[src/rtl/cond_exec_stage.sv]
// Execute-stage pipeline register with ARM conditional execution.
// Latches decoder controls, gates side effects on the NZCV condition and updates the flags.
module cond_exec_stage #(
    parameter int COND_W   = 4,
    parameter int BYTEEN_W = 4
) (
    input  logic                clk,
    input  logic                reset_n,
    input  logic                StallE,
    input  logic                FlushE,
    input  logic [COND_W-1:0]   CondD,
    input  logic                PCSD,
    input  logic                RegWD,
    input  logic                MemWD,
    input  logic                MemtoRegD,
    input  logic                ALUSrcD,
    input  logic                BranchD,
    input  logic                BranchLinkEnD,
    input  logic [1:0]          FlagWD,
    input  logic [3:0]          ALUControlD,
    input  logic [BYTEEN_W-1:0] ByteEnD,
    input  logic [3:0]          ALUFlags,
    output logic [3:0]          ALUControlE,
    output logic [BYTEEN_W-1:0] ByteEnE,
    output logic                MemtoRegE,
    output logic                ALUSrcE,
    output logic                CondExE,
    output logic                RegWriteE,
    output logic                MemWriteE,
    output logic                PCSrcE,
    output logic                BranchTakenE,
    output logic                BranchLinkE,
    output logic [3:0]          Flags
);

    // Pass/fail of a condition field against an {N,Z,C,V} flag set.
    function automatic logic f_cond_pass(input logic [COND_W-1:0] cond, input logic [3:0] nzcv);
        logic n, z, c, v;
        logic pass;
        {n, z, c, v} = nzcv;
        case (cond)
            4'b0000: pass = z;
            4'b0001: pass = ~z;
            4'b0010: pass = c;
            4'b0011: pass = ~c;
            4'b0100: pass = n;
            4'b0101: pass = ~n;
            4'b0110: pass = v;
            4'b0111: pass = ~v;
            4'b1000: pass = c & ~z;
            4'b1001: pass = ~c | z;
            4'b1010: pass = (n == v);
            4'b1011: pass = (n != v);
            4'b1100: pass = ~z & (n == v);
            4'b1101: pass = z | (n != v);
            4'b1110: pass = 1'b1;
            default: pass = 1'b0;
        endcase
        return pass;
    endfunction

    logic                r_valid;
    logic [COND_W-1:0]   r_cond;
    logic                r_pcs;
    logic                r_regw;
    logic                r_memw;
    logic                r_memtoreg;
    logic                r_alusrc;
    logic                r_branch;
    logic                r_blink;
    logic [1:0]          r_flagw;
    logic [3:0]          r_aluctl;
    logic [BYTEEN_W-1:0] r_byteen;
    logic [3:0]          r_flags;

    logic w_condex;
    logic w_pcsrc;
    logic w_squash;
    logic w_flag_upd;

    // Condition result and the squash of the wrong-path instruction behind a taken PC write.
    always_comb begin
        w_condex   = r_valid & f_cond_pass(r_cond, r_flags);
        w_pcsrc    = r_pcs & w_condex;
        w_squash   = w_pcsrc & ~StallE;
        w_flag_upd = w_condex & ~StallE;
    end

    // E register: bubble on flush/squash, hold on stall, otherwise capture D.
    always_ff @(posedge clk or negedge reset_n) begin
        if (!reset_n) begin
            r_valid    <= 1'b0;
            r_cond     <= {COND_W{1'b0}};
            r_pcs      <= 1'b0;
            r_regw     <= 1'b0;
            r_memw     <= 1'b0;
            r_memtoreg <= 1'b0;
            r_alusrc   <= 1'b0;
            r_branch   <= 1'b0;
            r_blink    <= 1'b0;
            r_flagw    <= 2'b00;
            r_aluctl   <= 4'b0000;
            r_byteen   <= {BYTEEN_W{1'b0}};
        end else if (FlushE || w_squash) begin
            r_valid    <= 1'b0;
            r_cond     <= {COND_W{1'b0}};
            r_pcs      <= 1'b0;
            r_regw     <= 1'b0;
            r_memw     <= 1'b0;
            r_memtoreg <= 1'b0;
            r_alusrc   <= 1'b0;
            r_branch   <= 1'b0;
            r_blink    <= 1'b0;
            r_flagw    <= 2'b00;
            r_aluctl   <= 4'b0000;
            r_byteen   <= {BYTEEN_W{1'b0}};
        end else if (!StallE) begin
            r_valid    <= 1'b1;
            r_cond     <= CondD;
            r_pcs      <= PCSD;
            r_regw     <= RegWD;
            r_memw     <= MemWD;
            r_memtoreg <= MemtoRegD;
            r_alusrc   <= ALUSrcD;
            r_branch   <= BranchD;
            r_blink    <= BranchLinkEnD;
            r_flagw    <= FlagWD;
            r_aluctl   <= ALUControlD;
            r_byteen   <= ByteEnD;
        end
    end

    // Architectural flags: only an executing, non-stalled instruction writes them.
    always_ff @(posedge clk or negedge reset_n) begin
        if (!reset_n) begin
            r_flags <= 4'b0000;
        end else if (w_flag_upd) begin
            if (r_flagw[1]) begin
                r_flags[3:2] <= ALUFlags[3:2];
            end
            if (r_flagw[0]) begin
                r_flags[1:0] <= ALUFlags[1:0];
            end
        end
    end

    // Output mapping: pass-through fields and condition-gated side effects.
    always_comb begin
        ALUControlE  = r_aluctl;
        ByteEnE      = r_byteen;
        MemtoRegE    = r_memtoreg;
        ALUSrcE      = r_alusrc;
        CondExE      = w_condex;
        RegWriteE    = r_regw & w_condex;
        MemWriteE    = r_memw & w_condex;
        PCSrcE       = w_pcsrc;
        BranchTakenE = r_branch & w_condex;
        BranchLinkE  = r_blink & w_condex;
        Flags        = r_flags;
    end

endmodule

[config.mk]
export PLATFORM = ihp-sg13g2
export DESIGN_NAME = cond_exec_stage
export DESIGN_NICKNAME = d
export VERILOG_FILES = /design/src/rtl/cond_exec_stage.sv
export SDC_FILE = /design/constraint.sdc
export NUM_CORES = 1
export LEC_CHECK = 0
export ABC_AREA = 1
export BUFFER_PORTS_ARGS = -buffer_cell sg13g2_buf_1
export CORE_AREA = 25 25 110 113
export CTS_BUF_LIST = sg13g2_buf_8
export DETAILED_ROUTE_END_ITERATION = 7
export DIE_AREA = 0 0 135 138
export PLACE_DENSITY = 0.55
export SLEW_MARGIN = 20
export SYNTH_ARGS = -nofsm -noshare
export SYNTH_HDL_FRONTEND = slang
export SYNTH_SLANG_ARGS = --single-unit
[constraint.sdc]
create_clock -name clk -period 1.5 [get_ports clk]
set_input_delay 0.45 -clock clk [delete_from_list [all_inputs] [get_ports clk]]
set_output_delay 0.45 -clock clk [all_outputs]
set_load 0.005 [all_outputs]
### Word level (Yosys, flattened, before mapping)

Index checks and enable logic that the tools add are counted.
W data, S select, Z words.

* bits in registers: 26
* bits of input ports: 29
* output and inout bits: 20
* word-level logic and storage cells: 77

* equal/unequal tests: 17
* multiplexer cells: 25
* bitwise logic cells: 17
* reductions and logical operators: 4

Operator list (number)
* $eq A4 B4 Y1 const B: 7
* $mux W4: 6
* $eq A4 B3 Y1 const B: 4
* $mux W1: 16
* $pmux W1 S15: 1
* $and A1 B1 Y1: 10
* $eq A4 B2 Y1 const B: 2
* $not A1 Y1: 5
* $eq A4 B1 Y1 const B: 1
* $logic_not A4 Y1: 1
* $mux W2: 2
* $reduce_and A2 Y1: 2
* $ne A2 B1 Y1 const B: 1
* $or A1 B1 Y1: 2
* $eq A1 B1 Y1: 1
* $logic_or A1 B1 Y1: 1
* $ne A1 B1 Y1: 1

### Depth between registers and ports, before layout

Gate-level depths: netlist of the first run.

* word-level depth: 8
* gate-level depth with buffers: 13
* mapped depth without buffers: 11

### Least setup slack after synthesis of the first run

OpenSTA, ideal clock, no wires.

* path kind: reg-to-output
* start point: register r_flags[3], in the netlist Flags[3]
* end point: output port PCSrcE
* arrival time: 919 ps
* data required time: 1050 ps
* setup slack: 131 ps
* stages on the path, launching flop included: 13
* path buffers: 2
* cell sequence: dfrbpq_1 > inv_1 > nand2_2 > nand2_1 > nand2_1 > nand3_1 > a21oi_2 > nand2_2 > nand2_2 > nand3_1 > buf_4 > buf_8 > inv_1

* longest elaborated chain between the ends: 5
* elaborated cells on any way between the ends: 8
* those cells by class: eq/ne (2); mux (1); bitwise (5)

RTL lines
* start: declaration: RTL line 74 `logic [3:0] r_flags;`
* start signal: assignment: RTL line 139 `r_flags[3:2] <= ALUFlags[3:2];`
* $ne A1 B1 Y1 / $eq A1 B1 Y1 (equally long branches)
* $or A1 B1 Y1 / $and A1 B1 Y1 (equally long branches): RTL line 55, 54
* $pmux W1 S15 *: RTL line 41 `case (cond)`
* $and A1 B1 Y1 *: RTL line 83 `w_condex = r_valid & f_cond_pass(r_cond, r_flags);`
* $and A1 B1 Y1 *: RTL line 84 `w_pcsrc = r_pcs & w_condex;`
* end: declaration: RTL line 30 `output logic PCSrcE,`

Mark *: on every way between the ends. The rest lies on a longest branch, timed or not.

### Final worst setup path of the first run

* start point: register r_flags[3], in the netlist Flags[3]
* end point: output port BranchLinkE

* longest elaborated chain between the ends: 5
* elaborated cells on any way between the ends: 8
* those cells by class: eq/ne (2); mux (1); bitwise (5)

RTL lines
* $ne A1 B1 Y1 / $eq A1 B1 Y1 (equally long branches)
* $or A1 B1 Y1 / $and A1 B1 Y1 (equally long branches): RTL line 55, 54
* $pmux W1 S15 *: RTL line 41
* $and A1 B1 Y1 *: RTL line 83
* $and A1 B1 Y1 *: RTL line 158 `BranchLinkE = r_blink & w_condex;`
* end: declaration: RTL line 32 `output logic BranchLinkE,`

Marks and branches as above.

==> impl_metrics.tcl, run 1 <==
set metrics [dict create \
    first_pass_iters 4 \
    place_ws_ns 0.0516 \
    hold_viol 0 \
    ant_nets 0 \
    hold_path_class "reg2reg" \
    syn2layout_area_growth_pct 27.2 \
    cellLeakagePower_nw 258 \
    antenna_found_initial 0 \
    final-setup-viol-count 4 \
    wl_per_cell_um 23.1 \
    min_path_cells 2 \
    taps 0 \
    violations "setup timing" \
    start_kind "register" \
    synth_area_per_cell_um2 15.0 \
    cp.arrival_ns 1.07 \
    drt_iter0_markers 60 \
    cts.sinks 26 \
    place_inst 222 \
    fp.dieH_um 138 \
    drv_fanout 0 \
    place_hpwl_um 4450 \
    synth-seq-cells 26 \
    cts_buffers 5 \
    drive_gt1_share_pct 16.5 \
    syn_inst 163 \
    syn-num-nets 192 \
    grt_setup_unrepaired "true" \
    portBuffers 48 \
    yosysSeqAreaShare_pct 52.2 \
    clk_latency_ns 0.14 \
    finalCritPeriodShare_pct 101 \
    fp-row-count 22 \
    die_x_um 135 \
    n_antenna_cell 0 \
    start_util_pct 34.7 \
    clockBufferDepth 2 \
    grt_pass1_wl_um 8320 \
    grt_max_degree 9 \
    p_per_area_nw_per_um2 532 \
    path_max_fanout 6 \
    ys_warn_count 1 \
    cp.required_ns 1.05 \
    fin_crit_ns 1.52 \
    critPathCaptureType "primary output" \
    finClkSkew_ns 0.00114 \
    first_global_vias 1329 \
    synth.distinct_cells 20 \
    dieArea_um2 18600 \
    max-slew-margin-rel_pct 90.6 \
    clock.fmax_ghz 0.660 \
    pin_count 49 \
    grtUsageTotal_pct 4.10 \
    fin_cells 236 \
    syn-cell-area_um2 2440 \
    outcome "complete, but fails checks" \
    path_class "reg2out" \
    gp_congestion 0.504 \
    path_clk_slew_ns 0.03 \
    vias 1191 \
    max_cap_viol_count 0 \
    ir_drop_v 0.00444 \
    cts-root-buf "buf_8" \
    nets 265 \
    fillCellCount 450 \
    routed_via_density 5.05 \
    max_slew.worst_pin.slew_ns 0.236 \
    htree_num_levels 2 \
    slew_violations 0 \
    wl_um 5440 \
    worst_slack_ns -0.0162 \
    reg2reg_depth 12 \
    route.detailed.drc 0 \
    gr-total-overflow 0 \
    core_um2 7030 \
    cts_tree "done" \
]
## synthesized netlist by cell type
cell type,count,area (µm²)
a21o_1,1,12.7
a21oi_1,1,9.07
a21oi_2,3,43.5
buf_1,2,14.5
buf_2,2,18.1
buf_4,1,14.5
buf_8,2,47.2
dfrbpq_1,26,1270
inv_1,10,54.4
inv_2,3,21.8
nand2_1,62,450
nand2_2,5,54.4
nand2b_1,1,9.07
nand3_1,28,254
nand4_1,6,65.3
nor2_1,2,14.5
nor2_2,2,21.8
nor2b_1,4,36.3
o21ai_1,1,9.07
xor2_1,1,14.5
## state kept, by name (all words and copies together), names as in the netlist, 2 cells and up
| name | count |
|---|---|
| ByteEnE | 4 |
| r_flagw | 2 |
| Flags | 4 |
| ALUControlE | 4 |
| r_cond | 4 |
## worst max-delay path, cell delays in order (launching register included)
cell,delay [ns]
dfrbpq_2,0.22
xor2_1,0.11
nand2_1,0.07
nand2_1,0.04
nand2_1,0.05
nand3_1,0.05
nand2_2,0.07
a21oi_2,0.09
inv_2,0.06
nor2b_1,0.06
buf_2,0.09
## routing by layer
| metal | global-route usage [%] | up-vias | wire [µm] |
|---|---|---|---|
| Metal5 | 0 | - | 0 |
| Metal4 | 0 | 0 | 27 |
| Metal3 | 6.04 | 6 | 2300 |
| Metal2 | 10.8 | 494 | 3110 |
| Metal1 | - | 691 | - |
## through the flow
stage	hold WS [ns]	instance area (µm²)	TNS (ns)	utilization [%]	total power [mW]
CTS	0.290	3090	-0.207	44.0	1.66
global route	0.306	3100	-0.685	44.2	1.72
floorplan	0.269	2440	0	-	1.13
global placement	0.280	2870	0	40.9	1.22
detailed placement	0.284	2870	0	40.9	1.22
finish	0.287	3100	-0.0432	44.2	1.65
## cell type report
class	instances	area, µm²	area share (%)
flip-flops and latches	26	1280	41.4
multi-input cells	117	1000	32.3
repair buffers	73	608	19.6
clock buffers	5	118	3.80
inverters	13	79.8	2.57
clock inverters	2	10.9	0.351
## cells by family after synthesis
group	Yosys count	share of synthesized area, %
flops	26	52.2
buf+inv	20	6.99
compound gates	6	3.05
simple gates	110	37.1
xor+xnor	1	0.595
## placed cells by master (no fill, tap or decap), types with 3 or more instances in the layout
cell,n
a21oi_2,3
buf_1,62
buf_2,7
buf_8,9
dfrbpq_1,20
dfrbpq_2,6
inv_1,10
inv_2,5
nand2_1,61
nand2_2,6
nand3_1,28
nand4_1,6
nor2b_1,3
## path summary, 6_finish.rpt
path	from	end	slack, ns
worst max-delay path	Flags[3]	BranchLinkE	-0.02
worst max register to register	Flags[3]	ByteEnE[2]	0.15
worst min register to register	MemtoRegE	MemtoRegE	0.29
min in group asynchronous	reset_n	MemtoRegE	0.62
max in group asynchronous	reset_n	r_memw	0.58
worst min-delay path	MemtoRegE	MemtoRegE	0.29
## report_power, final
part | internal, mW | switching [mW] | total [mW]
clock | 0.250 | 0.174 | 0.424
combinational | 0.0913 | 0.100 | 0.192
sequential | 1.01 | 0.0280 | 1.04
## what timing repair did
action                     in CTS  in global routing
hold buffers                    0                  0
pin swaps                       2                  1
setup buffers                   5                  3
gates resized for setup        15                  5
setup endpoints to repair       6                 11
cloned                          0                  0
(Power assumes the default switching activity.)
==> run 2, diff against run 1 <==
- GPL_TIMING_DRIVEN: not set -> 0
- clock period: 1.5 -> 1.4 ns (I/O delays scaled with it)
==> run 2 against run 1 <==
Against the previous run:
- the flow still finishes with violations (setup timing)
- non-clock buffer count rose by 8
- via count rose by 5.5%
- clock skew barely moved
- critical path depth increased by 1
- combinational power increased by 14%
- register-to-register slack got worse by 0.09 ns
- hold slack gained 0.0021 ns
- critical path type unchanged
- critical endpoint unchanged
==> impl_metrics.tcl, run 2 (synthesis gave the netlist of run 1 again) <==
set metrics [dict create \
    reg2reg_to "ByteEnE[0]" \
    path_class "reg2out" \
    start_util_pct 34.7 \
    stdcell_area_um2 3340 \
    cts-root-buf "buf_8" \
    place_area_um2 2870 \
    final_cell_mix "buf_1 (60), nand2_1 (59), nand3_1 (28)" \
    slew_violations 0 \
    ant_nets 0 \
    finClkSkew_ns 0.00104 \
    fp-row-count 22 \
    cp.arrival_ns 1.16 \
    rrSetupSlack_ns 0.06 \
    metal2Wirelength_um 3230 \
    cellLeakagePower_nw 248 \
    p_per_area_nw_per_um2 534 \
    hold_path_class "reg2reg" \
    syn2layout_area_growth_pct 36.9 \
    cts.sinks 26 \
    first_pass_iters 4 \
    nets 273 \
    routed_via_density 5.15 \
    first_global_vias 1322 \
    fp.dieH_um 138 \
    path_clk_slew_ns 0.03 \
    cts_buffers 5 \
    holdCritStartpoint "ALUControlE[1]" \
    hold_viol 0 \
    gr-total-overflow 0 \
    min_path_cells 2 \
    critPathCaptureType "primary output" \
    htree_num_levels 2 \
    outcome "complete, but fails checks" \
    hold_path_end "ALUControlE[1]" \
    route.detailed.drc 0 \
    gp_congestion 0.505 \
    place_hpwl_um 4520 \
    cp.required_ns 0.98 \
    worst_slack_ns -0.182 \
    path_max_fanout 6 \
    fin_tns_setup_ns -1.04 \
    grt_setup_unrepaired "true" \
    dieArea_um2 18600 \
    drv_fanout 0 \
    n_antenna_cell 0 \
    start_kind "register" \
    whs_ns 0.289 \
    max_slew.worst_pin.slew_ns 0.230 \
    die_x_um 135 \
    cts-hold-fix-buffers 0 \
    post-route-util_pct 47.5 \
    layout_commonest_cell "buf_1" \
    drive_gt1_share_pct 20.9 \
    finalCritPeriodShare_pct 113 \
    max-slew-margin-rel_pct 90.8 \
    grt_max_degree 9 \
    wl_per_cell_um 23.9 \
    violations "setup timing" \
    wl_um 5820 \
    fin_crit_ns 1.58 \
    antenna_found_initial 0 \
    ir_drop_v 0.00899 \
    cts_tree "done" \
    clk_latency_ns 0.14 \
    wl_metal4_um 76 \
    max_cap_viol_count 0 \
    grt_pass1_wl_um 8840 \
    clock.fmax_ghz 0.632 \
    rr_startpoint "Flags[3]" \
    grtUsageTotal_pct 4.40 \
    reg2reg_depth 15 \
    place_ws_ns -0.287 \
    portBuffers 48 \
    core_um2 7030 \
    taps 0 \
    pin_count 49 \
    vias 1256 \
    clockBufferDepth 2 \
    wl_metal3_um 2510 \
    final-setup-viol-count 6 \
    drt_iter0_markers 63 \
]
run 2: changes by cell type in the layout (fill, tap and decap cells not counted), moves of 2 or more:
cell / previous run / this run
buf_2: 7 / 11
buf_16: 0 / 3
nand2_1: 61 / 59
inv_1: 10 / 8
buf_8: 9 / 11
nand2_2: 6 / 8
buf_1: 62 / 60
run 2: how the worst max path moves through the flow:
stage,from,endpoint,slack (ns)
after floorplan,Flags[3],PCSrcE,0.06
after global placement,Flags[3],PCSrcE,-0.13
after detailed placement,Flags[3],PCSrcE,-0.29
after CTS,Flags[3],PCSrcE,-0.23
after global routing,Flags[3],MemWriteE,-0.30
final,Flags[3],BranchLinkE,-0.18
run 2: repair_timing:
| item | in CTS | in global routing |
|---|---|---|
| resized for setup | 25 | 22 |
| setup buffers | 18 | 5 |
| pin swaps | 3 | 7 |
| gates cloned | 0 | 0 |
| setup endpoints to repair | 7 | 25 |
run 2: layer usage:
layer / share of wire, % / global-route usage, %
Metal5: 0 / 0
Metal4: 1.3 / 0
Metal3: 43 / 6.81
Metal2: 55 / 11.2
run 2: worst max-delay path, cell delays in order, from the launching register on:
cell and delay, ns:
dfrbpq_2 0.22, xor2_1 0.12, nand2_1 0.08, nand2_1 0.04
nand2_1 0.04, nand3_1 0.05, nand2_2 0.06, buf_1 0.08
a21oi_2 0.09, inv_2 0.07, nor2b_1 0.06, buf_2 0.09
run 2: per-stage QoR:
step	total power, mW	std cells
floorplan	1.21	163
global placement	1.29	211
detailed placement	1.30	222
CTS	1.79	247
global route	1.86	244
finish	1.78	244
run 2: power by group:
part	internal (mW)	switching (mW)	total (mW)
sequential	1.08	0.0334	1.11
combinational	0.107	0.111	0.219
clock	0.268	0.183	0.452
run 2: area by class of cell:
class,instances,area (µm²)
buffer,7,116
inverter,13,94.3
clock buffer,5,118
timing repair buffer,74,711
sequential,26,1280
multi-input combinational,117,1010
clock inverter,2,10.9
fill,432,3690
